`src/rtl/ncl_sched_pkg.sv`:
```
// Shared types and helpers for the NCL stage scheduler.
package ncl_sched_pkg;
  localparam int IDX_W  = 3;  // grant index width, covers up to 8 requesters
  localparam int HOLD_W = 4;  // stage reset hold counter width
  localparam int WAIT_W = 8;  // wait-state watchdog counter width

  typedef enum logic [2:0] {HOLD, IDLE, DATA, WAIT_DATA, NULL, WAIT_NULL, ACK} state_t;

  // First set request at or after ptr, wrapping modulo n.
  function automatic logic [IDX_W-1:0] rr_pick(input logic [7:0] req,
                                               input logic [IDX_W-1:0] ptr,
                                               input int n);
    logic [IDX_W-1:0] idx;
    rr_pick = ptr;
    for (int i = 7; i >= 0; i--) begin
      if (i < n) begin
        idx = IDX_W'((int'(ptr) + i) % n);
        if (req[idx]) rr_pick = idx;
      end
    end
  endfunction
endpackage

```
`src/rtl/ncl_sync2.sv`:
```
// Two-flop synchronizer, async reset to 0.
module ncl_sync2 (
  input  logic clk,
  input  logic rst,
  input  logic d,
  output logic q
);
  logic meta;

  always_ff @(posedge clk or posedge rst) begin
    if (rst) begin
      meta <= 1'b0;
      q    <= 1'b0;
    end else begin
      meta <= d;
      q    <= meta;
    end
  end
endmodule

```
`src/rtl/ncl_stage_sched.sv`:
```
// Round-robin scheduler driving one shared dual-rail NCL stage through DATA/NULL cycles.
// Optional wait-state watchdog with sticky err output: define NCL_SCHED_TIMEOUT_EN.
module ncl_stage_sched
  import ncl_sched_pkg::*;
#(
  parameter int N_REQ    = 4,
  parameter int WIDTH    = 8,
  parameter int RSB_HOLD = 4
`ifdef NCL_SCHED_TIMEOUT_EN
  , parameter int TIMEOUT = 255
`endif
) (
  input  logic                   clk,
  input  logic                   rst,
  input  logic [N_REQ-1:0]       req,
  input  logic [N_REQ*WIDTH-1:0] req_data,
  output logic [N_REQ-1:0]       ack,
  output logic [WIDTH-1:0]       resp_data,
  output logic                   busy,
  output logic [WIDTH-1:0]       rail1,
  output logic [WIDTH-1:0]       rail0,
  output logic                   stage_rsb,
  input  logic                   stage_done,
  input  logic [WIDTH-1:0]       stage_out1
`ifdef NCL_SCHED_TIMEOUT_EN
  , output logic                 err
`endif
);
  state_t             state;
  logic [IDX_W-1:0]   g, ptr, pick, next_ptr;
  logic [WIDTH-1:0]   data, result, pick_data;
  logic [HOLD_W-1:0]  hold_cnt;
  logic [7:0]         req_ext;
  logic               done_s;

  ncl_sync2 u_sync (.clk(clk), .rst(rst), .d(stage_done), .q(done_s));

  always_comb begin
    req_ext = '0;
    req_ext[N_REQ-1:0] = req;
    pick = rr_pick(req_ext, ptr, N_REQ);
    pick_data = '0;
    for (int i = 0; i < N_REQ; i++)
      if (pick == IDX_W'(i)) pick_data = req_data[i*WIDTH +: WIDTH];
    next_ptr = (g == IDX_W'(N_REQ-1)) ? '0 : g + 1'b1;
  end

  always_comb begin
    ack = '0;
    for (int i = 0; i < N_REQ; i++)
      ack[i] = (state == ACK) && (g == IDX_W'(i));
  end

  assign busy = (state != HOLD) && (state != IDLE);

`ifdef NCL_SCHED_TIMEOUT_EN
  logic [WAIT_W-1:0] wait_cnt;
  logic              timeout_hit;

  assign timeout_hit = ((state == WAIT_DATA && !done_s) || (state == WAIT_NULL && done_s)) &&
                       (wait_cnt == WAIT_W'(TIMEOUT-1));

  // Cleared in the cycle before each wait state is entered.
  always_ff @(posedge clk or posedge rst) begin
    if (rst)                                     wait_cnt <= '0;
    else if (state == DATA || state == NULL)     wait_cnt <= '0;
    else if (state == WAIT_DATA || state == WAIT_NULL) wait_cnt <= wait_cnt + 1'b1;
  end

  always_ff @(posedge clk or posedge rst) begin
    if (rst)              err <= 1'b0;
    else if (timeout_hit) err <= 1'b1;
  end
`endif

  always_ff @(posedge clk or posedge rst) begin
    if (rst) begin
      state     <= HOLD;
      stage_rsb <= 1'b0;
      rail1     <= '0;
      rail0     <= '0;
      resp_data <= '0;
      result    <= '0;
      data      <= '0;
      g         <= '0;
      ptr       <= '0;
      hold_cnt  <= '0;
    end else begin
`ifdef NCL_SCHED_TIMEOUT_EN
      // Abandon the grant: re-reset the stage and skip past the stuck requester.
      if (timeout_hit) begin
        state     <= HOLD;
        stage_rsb <= 1'b0;
        rail1     <= '0;
        rail0     <= '0;
        hold_cnt  <= '0;
        ptr       <= next_ptr;
      end else
`endif
      case (state)
        HOLD: begin
          if (hold_cnt == HOLD_W'(RSB_HOLD-1)) begin
            hold_cnt  <= '0;
            stage_rsb <= 1'b1;
            state     <= IDLE;
          end else begin
            hold_cnt <= hold_cnt + 1'b1;
          end
        end
        IDLE: begin
          // A stage still showing DATA must drain before a new wavefront.
          if (|req && !done_s) begin
            g     <= pick;
            data  <= pick_data;
            state <= DATA;
          end
        end
        DATA: begin
          rail1 <= data;
          rail0 <= ~data;
          state <= WAIT_DATA;
        end
        WAIT_DATA: begin
          if (done_s) begin
            result <= stage_out1;
            state  <= NULL;
          end
        end
        NULL: begin
          rail1 <= '0;
          rail0 <= '0;
          state <= WAIT_NULL;
        end
        WAIT_NULL: begin
          if (!done_s) begin
            resp_data <= result;
            state     <= ACK;
          end
        end
        ACK: begin
          ptr   <= next_ptr;
          state <= IDLE;
        end
        default: state <= HOLD;
      endcase
    end
  end
endmodule

```
`config.mk`:
```
export PLATFORM = asap7
export DESIGN_NAME = ncl_stage_sched
export DESIGN_NICKNAME = d
export VERILOG_FILES = /design/src/rtl/ncl_sched_pkg.sv /design/src/rtl/ncl_sync2.sv /design/src/rtl/ncl_stage_sched.sv
export SDC_FILE = /design/constraint.sdc
export NUM_CORES = 1
export LEC_CHECK = 0
export BUFFER_PORTS_ARGS = -buffer_cell BUFx4_ASAP7_75t_R
export CAP_MARGIN = 25
export CORE_UTILIZATION = 40
export CORNER = BC
export DETAILED_ROUTE_END_ITERATION = 6
export HOLD_SLACK_MARGIN = 2.0
export PLACE_DENSITY = 0.65
export SLEW_MARGIN = 20
export SYNTH_ARGS = -nofsm -noshare
export SYNTH_HDL_FRONTEND = slang
export SYNTH_SLANG_ARGS = --single-unit
```
`constraint.sdc`:
```
# times in ps, capacitances in fF
create_clock -name clk -period 462 [get_ports clk]
set_input_delay 23.1 -clock clk [delete_from_list [all_inputs] [get_ports clk]]
set_output_delay 23.1 -clock clk [all_outputs]
set_load 5 [all_outputs]
```
# Yosys cells after proc, flatten, opt, wreduce, memory -nomap -nowiden
# Cells that the tools add are included.
# word_totals
inputBits,47
reg_bits,56
out_inout_bits,30
# op_classes
n_reduce_logical,21
add_sub_neg,5
eq_ne,18
order_cmp,4
n_bitwise,5
n_mux,25
# ops
op,n
$mux W8,4
$pmux W8 S2,2
$mux W3,9
$pmux W3 S7,1
$eq A3 B2 Y1 const B,6
$lt A3 B4 Y1 const B,3
$bmux W1 S3,3
$eq A3 B1 Y1 const B,3
$eq A3 B3 Y1 const B,3
$logic_not A3 Y1,3
$not A8 Y8,1
$reduce_and A2 Y1,4
$logic_and A1 B1 Y1,6
$ne A2 B2 Y1 const B,3
$reduce_or A2 Y1,3
$add A2 B2 Y2 const B,2
$add A4 B1 Y4 const B,1
$eq A4 B2 Y1 const B,1
$lt A2 B4 Y1 const B,1
$mux W1,4
$mux W4,1
$reduce_and A4 Y1,1
$reduce_or A4 Y1,1
$add A3 B1 Y3 const B,1
9 further kinds,11

# Logic depth before layout (Yosys ltp)
# Gate-level depths: netlist of the first run.
# depth
ltp_word,14
ltp_mapped,9
ltp_nobuf,6

# By module
# A second synthesis of the first run with hierarchy kept.
# unflattened
hier_cells,296
area_unflattened_um2,43.346
# modules_own_cells
mod,area_each_um2,cells_per_inst,seq_area_each_um2,n_inst
ncl_stage_sched,42.326,290,20.470,1
ncl_sync2,1.021,6,0.758,1

# Worst setup path before layout of the first run
# OpenSTA, ideal clock, no wires.
# synth_path
path_type,reg2reg
from,register ptr[1]
to,register data[7]
arrival_time_ps,190.1
setup_time_ps,5.5
path_slack_ps,266.4
stages_incl_launch_ff,9
period_less_slack_ps,195.6
n_path_buf,2
required_time_ps,456.5
path_cell_list,DFFASRHQNx1 > BUFx6f > OR3x1 > OA211x2 > BUFx6f > NOR2x2 > NOR2x1 > OA211x2 > OA31x2
# synth_between
elab_chain_cells,14
word_cells_on_any_way,29
cone_classes,add/sub: 3; eq/ne: 3; mux: 16; bitwise: 3; reduce/logical: 4
# synth_lines
item,line_no,text
"start, declared",ncl_stage_sched.sv:30,"logic [IDX_W-1:0] g, ptr, pick, next_ptr;"
"start signal, assigned",ncl_stage_sched.sv:141,ptr <= next_ptr;
$add A2 B2 Y2,ncl_sched_pkg.sv:17,idx = IDX_W'((int'(ptr) + i) % n);
$reduce_or A2 Y1 (no source line),--,
$and A1 B1 Y1 (no source line),--,
$bmux W1 S3,ncl_sched_pkg.sv:18,if (req[idx]) rr_pick = idx;
$mux W1 (implied by the code),ncl_sched_pkg.sv:18,
$mux W3 (3 in series),ncl_sched_pkg.sv:18,
$mux W3 *,ncl_sched_pkg.sv:18,
$logic_not A3 Y1,ncl_stage_sched.sv:44,if (pick == IDX_W'(i)) pick_data = req_data[i*WIDTH +: WIDTH];
$mux W8 (3 in series),ncl_stage_sched.sv:44,
$mux W8 *,ncl_stage_sched.sv:44,
"end signal, assigned",ncl_stage_sched.sv:114,data <= pick_data;
"end, declared",ncl_stage_sched.sv:31,"logic [WIDTH-1:0] data, result, pick_data;"
# Every way passes the cells marked *; elsewhere a longest branch is shown, timed or not. The select of a mux whose other input is x is not followed.
# A chain may end at the register's enable or synchronous reset.

# Final worst setup path of the first run
# layout_path
from,register state[2]
to,output port ack[2]
# layout_between
elab_chain_cells,2
# layout_lines
item,line_no,text
"start, declared",ncl_stage_sched.sv:29,state_t state;
"start signal, assigned",ncl_stage_sched.sv:78,state <= HOLD;
"start signal, assigned",ncl_stage_sched.sv:105,state <= IDLE;
"start signal, assigned",ncl_stage_sched.sv:115,state <= DATA;
$eq A3 B3 Y1,ncl_stage_sched.sv:51,ack[i] = (state == ACK) && (g == IDX_W'(i));
$logic_and A1 B1 Y1,ncl_stage_sched.sv:51,
"end, declared",ncl_stage_sched.sv:17,"output logic [N_REQ-1:0] ack,"
# No other way between the ends.

==> flow_summary_export.csv, run 1 <==
group,metric,value,unit
drt,drc_errors,0,
global_routing,grtUsageTotal,0.06518,
final_layout,fillerInstances,573,
yosys,ys_warn_count,1,
clocking,postCtsResizedCells,0,
global_routing,grt_start_max_net_pins,21,
drt,total_wire_length_after_detailed_routing,774,microns
final_layout,final_layout_size_suffix_gt1_frac,0.3850,
global_routing,grt-ovfl-total,0,
final_layout,final-instance-count-excl-fill,500,
yosys,asyncSetResetFlopFracSynth,1.000,
pwr,power_density_normalized_to_cell_area,17940,mW/mm^2
drt,m4_length,73,microns
yosys,synth.ff_latch_count,56,
pwr,ir_drop,5.386,mV
yosys,synthDominantAreaCellType,"DFFASRHQNx1_ASAP7_75t_R",
clocking,clkLatencyLatePin,46,ps
placed_design,port_buf_inserts,76,
yosys,yosys.area.top_type_share,0.5043,
sta,rsz0062_at_grt,"no",
drt,drt-wirelength-per-cell,1.548,microns
clocking,postCtsSetupRepairBufs,0,
worst_setup_path,crit_top_cell,"AND3x1_ASAP7_75t_R",
die,io_pins,77,
clocking,sink_count_of_the_clock_tree,56,
run_status,run_status,"complete, no violations",
drt,wl_m3,357,microns
sta,achievable-frequency,3.809,GHz
sta,layout_min_cycle_time,262.5,ps
yosys,synth_most_common_cell,"DFFASRHQNx1_ASAP7_75t_R",
yosys,ys_seq_area_frac,0.5043,
yosys,yosys-top-cells-area,"DFFASRHQNx1_ASAP7_75t_R, OA21x2_ASAP7_75t_R, NAND2x1_ASAP7_75t_R, AO21x1_ASAP7_75t_R, INVx1_ASAP7_75t_R",
sta,final-setup-viol-count,0,
worst_setup_path,arrival,239,ps
sta,hold_ws,4.169,ps
worst_setup_path,crit_path_max_incr_delay,72,ps
clocking,postCtsHoldBufs,12,
die,fp.dieArea,150.3,sq um
sta,fin_skew,5.642,ps
final_layout,number_of_nets_in_the_layout,472,
drt,first_iter_violations,43,
placed_design,finalWeightedCongestion,0.5345,
yosys,synth_top_cells_by_count,"DFFASRHQNx1_ASAP7_75t_R, OA21x2_ASAP7_75t_R, INVx1_ASAP7_75t_R",
die,die_h,12.26,microns
clocking,cts_bufs_inserted,5,
worst_setup_path,critPathKind,"flop to output pin",
placed_design,placed_insts,479,
global_routing,grt_pass1_vias,2917,
clocking,cts_max_level,2,
yosys,post_synth_instance_area,42.09,sq um
final_layout,n_antenna_cell,0,
clocking,tritoncts_clock_tree,"done",
sta,period_share,0.5683,
drt,final_antenna_net_count,0,
worst_setup_path,cp.buffers_inverters,2,
yosys,avgSynthCellArea,0.1477,sq um
clocking,cts_root_buf,"BUFx2_ASAP7_75t_R",
clocking,cts_buffer_depth,2,
clocking,clkSlewWorstSetupHoldPaths,39,ps
pwr,power.leakage,26.40,nW
drt,first_pass_iteration_count_of_the_detailed_router,4,
sta,slew-limit-headroom,0.6210,
worst_setup_path,cp.required,439,ps
worst_setup_path,slowest_stage,"DFFASRHQNx1_ASAP7_75t_R",
final_layout,synthToLayoutAreaGrowth,31.21,%
min_path,hold_crit_path_type,"input pin to asynchronous set/reset pin",
sta,timing_worst_slew_pin_value,121.3,ps
sta,setup-tns-final,0,ps
worst_setup_path,worstSetupStartpointType,"flop",
worst_setup_path,path_max_fanout,10,
die,std_cell_rows,37,
yosys,postSynthCellCount,285,
worst_setup_path,critical_path.cell_chain,"INVx1, AND3x1, AND2x2, AND3x1, BUFx4",
die,die_width,12.26,microns
sta,final_hold_viol_count,0,
drt,routedLengthm2,304,microns
flow_run,max_cap_violations,0,
final_layout,fin_util,0.5417,
yosys,ys_types,32,
sta,maxSlewViolCount,0,
drt,via_count,2979,
drt,route.detailed.vias_per_inst,5.958,
yosys,ys_dominant_reg_cell,"DFFASRHQNx1_ASAP7_75t_R",
die,floorplan.core_area,102.0,sq um
placed_design,detailed_place_hpwl,607,microns
global_routing,grt_first_pass_wirelength,1291,microns
worst_setup_path,cp-end-kind,"output pin",
die,initial_core_utilization,0.4128,
worst_setup_path,timing.critical_path.max_delay_family,"flip-flops",
==> registers in the layout (all words and copies together), names as in the netlist <==
register and count:
g 3, u_sync.q 1, ptr 3, rail1 8, stage_rsb 1, state 3, data 8, result 8
u_sync.meta 1, hold_cnt 4, rail0 8, resp_data 8
==> cell families (layout without fill, tap and decap cells) <==
| group | Yosys count | after routing | synth area share |
|---|---|---|---|
| compound gates | 98 | 98 | 0.2504 |
| flops | 56 | 56 | 0.5043 |
| other cells | 1 | 56 | 0.001039 |
| simple gates | 74 | 74 | 0.1663 |
| xor+xnor | 2 | 2 | 0.007620 |
| buf+inv | 54 | 140 | 0.07032 |
==> layer usage <==
| metal | GRT usage | part of all wire |
|---|---|---|
| M7 | 0 | 0 |
| M5 | 0.02488 | 0.049 |
| M3 | 0.1251 | 0.46 |
| M2 | 0.1459 | 0.39 |
| M6 | 0 | 0 |
| M4 | 0.02566 | 0.094 |
==> placed cells by master, fill, tap and decap left out, types with 2 or more instances in the layout <==
cell type	n
DFFASRHQNx1_ASAP7_75t_R	56
OR2x2_ASAP7_75t_R	4
BUFx2_ASAP7_75t_R	18
AOI21x1_ASAP7_75t_R	4
NAND2x1_ASAP7_75t_R	36
NOR2x1_ASAP7_75t_R	7
OR4x1_ASAP7_75t_R	2
OA21x2_ASAP7_75t_R	44
OAI21x1_ASAP7_75t_R	7
AND2x2_ASAP7_75t_R	2
AND3x1_ASAP7_75t_R	9
OA211x2_ASAP7_75t_R	7
AO22x1_ASAP7_75t_R	8
BUFx4_ASAP7_75t_R	76
OAI22x1_ASAP7_75t_R	3
OR3x1_ASAP7_75t_R	7
INVx1_ASAP7_75t_R	40
AO21x1_ASAP7_75t_R	21
TIEHIx1_ASAP7_75t_R	56
INVx4_ASAP7_75t_R	2
XNOR2x2_ASAP7_75t_R	2
==> worst paths after layout <==
path | to | cells past startpoint | slack, ps | from
setup / recovery | ack[2] | 5 | 199 | state[2]$_DFFE_PP0P_
hold / removal | rail1[4]$_DFFE_PP0P_ | 3 | 4 | rst
setup reg to reg | data[4]$_DFFE_PP0P_ | 6 | 226 | ptr[1]$_DFFE_PP0P_
hold reg to reg | u_sync.q$_DFF_PP0_ | 1 | 32 | u_sync.meta$_DFF_PP0_
max in group asynchronous | data[3]$_DFFE_PP0P_ | 6 | 355 | rst
min in group clk | result[7]$_DFFE_PP0P_ | 3 | 6 | stage_out1[7]
==> worst min-delay path, delay by kind of cell <==
| family | cells | cell delay (ps) |
|---|---|---|
| buffers and inverters | 3 | 55 |
==> power breakdown <==
| part | leakage [nW] | switching (mW) | internal [mW] |
|---|---|---|---|
| Sequential | 6.63 | 0.0739 | 0.302 |
| Clock | 0.429 | 0.0627 | 0.0204 |
| Combinational | 19.3 | 0.262 | 0.270 |
==> per-stage QoR <==
stage | setup WS [ps] | area, sq um | total power, mW
6_report | 199.5 | 55.23 | 0.9910
5_1_grt | 191.7 | 55.23 | 1.029
3_3_place_gp | 238.2 | 53.29 | 0.9103
3_5_place_dp | 234.5 | 53.64 | 0.9146
2_1_floorplan | 266.4 | 44.50 | 0.8076
4_1_cts | 200.5 | 55.16 | 0.9965
==> area by class of cell <==
type	instances	area, sq um	share of cell area
Multi-Input combinational cell	174	17.86	0.3234
Sequential cell	56	21.23	0.3844
Inverter	40	1.750	0.03168
Clock buffer	5	0.3645	0.006600
Tie cell	56	2.449	0.04435
Clock inverter	3	0.2770	0.005016
Tap cell	74	2.158	0.03907
Timing Repair Buffer	92	9.142	0.1655
No activity file was read; power rests on OpenSTA's default activity.
==> inputs of run 2 (changes only) <==
--- a/config.mk
+++ b/config.mk
@@ -11,7 +11,7 @@
 export CORNER = BC
 export DETAILED_ROUTE_END_ITERATION = 6
 export HOLD_SLACK_MARGIN = 2.0
-export PLACE_DENSITY = 0.65
+export PLACE_DENSITY = 0.68
 export SLEW_MARGIN = 20
 export SYNTH_ARGS = -nofsm -noshare
 export SYNTH_HDL_FRONTEND = slang
==> constraint.sdc (replaced) <==
# times in ps, capacitances in fF
create_clock -name clk -period 230 [get_ports clk]
set_input_delay 11.5 -clock clk [delete_from_list [all_inputs] [get_ports clk]]
set_output_delay 11.5 -clock clk [all_outputs]
set_load 5 [all_outputs]
==> run 2 against run 1 <==
The run now ends with hold timing unresolved. Via count increased by 5.5%. Sequential power increased by 95%. Register-to-register slack got worse by 220 ps. Clock skew decreased by 0.63 ps. Critical path type is now flop to flop. Critical endpoint is now data[3]$_DFFE_PP0P_. Largest cell class unchanged. Largest power group unchanged.
==> flow_summary_export.csv, run 2 (same netlist as run 1, synthesis figures left out) <==
group,metric,value,unit
clocking,cts_root_buf,"BUFx2_ASAP7_75t_R",
worst_setup_path,cp_startpoint,"ptr[1]$_DFFE_PP0P_",
worst_setup_path,reg2reg_from,"ptr[1]$_DFFE_PP0P_",
die,std_cell_rows,37,
pwr,ir_drop,12.09,mV
final_layout,layout.cells.most_common,"BUFx4_ASAP7_75t_R",
pwr,power_density_normalized_to_cell_area,36030,mW/mm^2
flow_run,max_cap_violations,0,
clocking,cts_buffer_depth,2,
drt,route.detailed.vias_per_inst,5.951,
final_layout,n_antenna_cell,0,
sta,maxSlewViolCount,0,
sta,period_share,0.9548,
sta,setup-tns-final,0,ps
sta,achievable-frequency,4.553,GHz
clocking,cts_bufs_inserted,5,
worst_setup_path,r2r_cells,8,
worst_setup_path,worst-r2r-setup-slack,10,ps
sta,slew-limit-headroom,0.4379,
worst_setup_path,worstReg2RegEnd,"data[3]$_DFFE_PP0P_",
placed_design,finalWeightedCongestion,0.5308,
drt,first_pass_iteration_count_of_the_detailed_router,3,
die,die_h,12.26,microns
final_layout,synthToLayoutAreaGrowth,36.03,%
final_layout,fillerInstances,572,
pwr,report.power.total,2.063,mW
die,die_width,12.26,microns
sta,final_hold_viol_count,7,
drt,first_iter_violations,61,
global_routing,grtUsageTotal,0.06806,
worst_setup_path,cp-end-kind,"flop",
final_layout,most-common-layout-cells,"BUFx4_ASAP7_75t_R, DFFASRHQNx1_ASAP7_75t_R, TIEHIx1_ASAP7_75t_R",
sta,rsz0062_at_grt,"no",
placed_design,port_buf_inserts,76,
global_routing,grt-ovfl-total,0,
clocking,clkSlewWorstSetupHoldPaths,33,ps
global_routing,grt_pass1_vias,3018,
clocking,sink_count_of_the_clock_tree,56,
worst_setup_path,critPathKind,"flop to flop",
clocking,clkLatencyLatePin,43,ps
final_layout,number_of_nets_in_the_layout,500,
sta,timing_worst_slew_pin_value,179.9,ps
worst_setup_path,cp.required,262,ps
drt,via_count,3142,
worst_setup_path,arrival,251,ps
sta,layout_min_cycle_time,219.6,ps
placed_design,detailed_place_hpwl,603.6,microns
worst_setup_path,worstSetupStartpointType,"flop",
global_routing,grt_start_max_net_pins,57,
die,initial_core_utilization,0.4128,
drt,drc_errors,0,
pwr,power.leakage,27.88,nW
drt,final_antenna_net_count,0,
drt,drt-wirelength-per-cell,1.525,microns
run_status,violated_checks,"hold timing",
die,io_pins,77,
run_status,run_status,"finished, violations left",
die,fp.dieArea,150.3,sq um
final_layout,final_layout_size_suffix_gt1_frac,0.4251,
drt,total_wire_length_after_detailed_routing,805,microns
clocking,cts_max_level,2,
sta,hold_ws,-5.729,ps
worst_setup_path,path_max_fanout,10,
die,floorplan.core_area,102.0,sq um
min_path,hold_crit_path_type,"input pin to asynchronous set/reset pin",
global_routing,grt_first_pass_wirelength,1361,microns
clocking,tritoncts_clock_tree,"done",
sta,fin_skew,5.012,ps
worst_setup_path,crit_end,"data[3]$_DFFE_PP0P_",
sta,final-setup-viol-count,0,
final_layout,fin_util,0.5616,
[run 2: cell count changes in the layout (fill, tap and decap cells not counted), sizes merged]
cell	previous run	this run
INV	43	40
BUF	97	128
[run 2: worst min path at each step]
stage                          start                        to  slack, ps  cells past startpoint
after detailed placement  stage_done     u_sync.meta$_DFF_PP0_         18                      1
after CTS                 stage_done     u_sync.meta$_DFF_PP0_          4                      4
after global placement    stage_done     u_sync.meta$_DFF_PP0_         18                      1
after floorplan           stage_done     u_sync.meta$_DFF_PP0_          2                      0
final                            rst  resp_data[0]$_DFFE_PP0P_         -6                      3
after global routing      stage_done     u_sync.meta$_DFF_PP0_          2                      4
[run 2: cell type report]
class	instances	area, sq um	share of cell area
clock buffers	8	0.6853	0.01197
inverters	40	1.750	0.03056
multi-input cells	174	17.88	0.3122
flip-flops and latches	56	21.23	0.3708
well taps	74	2.158	0.03769
tie cells	56	2.449	0.04278
repair buffers	120	11.11	0.1940
[run 2: worst max-delay path, stage by stage (launching register included)]
cell and delay [ps]:
DFFASRHQNx1_ASAP7_75t_R 54, BUFx3_ASAP7_75t_R 18, NAND2x1_ASAP7_75t_R 8, OA211x2_ASAP7_75t_R 33, NOR2x2_ASAP7_75t_R 27, NOR3x2_ASAP7_75t_R 20, AO21x1_ASAP7_75t_R 17, OA21x2_ASAP7_75t_R 15
BUFx2_ASAP7_75t_R 12
[run 2: what timing repair did]
item	in CTS	in global routing
resized for setup	0	1
hold buffers	34	0
endpoints found under the hold margin	17	0
setup buffers	2	1
endpoints found under the setup margin	3	7
gates cloned	0	0
[run 2: routing by layer]
| metal | routed length, microns | track usage | vias up |
|---|---|---|---|
| M3 | 381 | 0.1340 | 157 |
| M7 | 0 | 0 | - |
| M6 | 0 | 0 | 0 |
| M5 | 36 | 0.02045 | 0 |
| M4 | 70 | 0.03021 | 38 |
| M1 | - | - | 1230 |
| M2 | 317 | 0.1499 | 1717 |
[run 2: metrics by stage]
stage | instances | instance area (sq um) | hold slack (ps) | setup WS [ps]
after detailed placement | 483 | 53.81 | 17.78 | 21.30
final | 528 | 57.26 | -5.729 | 10.39
after CTS | 527 | 57.15 | 3.542 | 4.370
after global placement | 483 | 53.81 | 17.72 | 24.47
after global routing | 528 | 57.26 | 2.321 | 1.693
after floorplan | 340 | 44.50 | 1.528 | 34.40
[run 2: report_power, final]
| part | internal [mW] | switching, mW |
|---|---|---|
| logic | 0.594 | 0.565 |
| registers | 0.608 | 0.127 |
| clock network | 0.0604 | 0.108 |
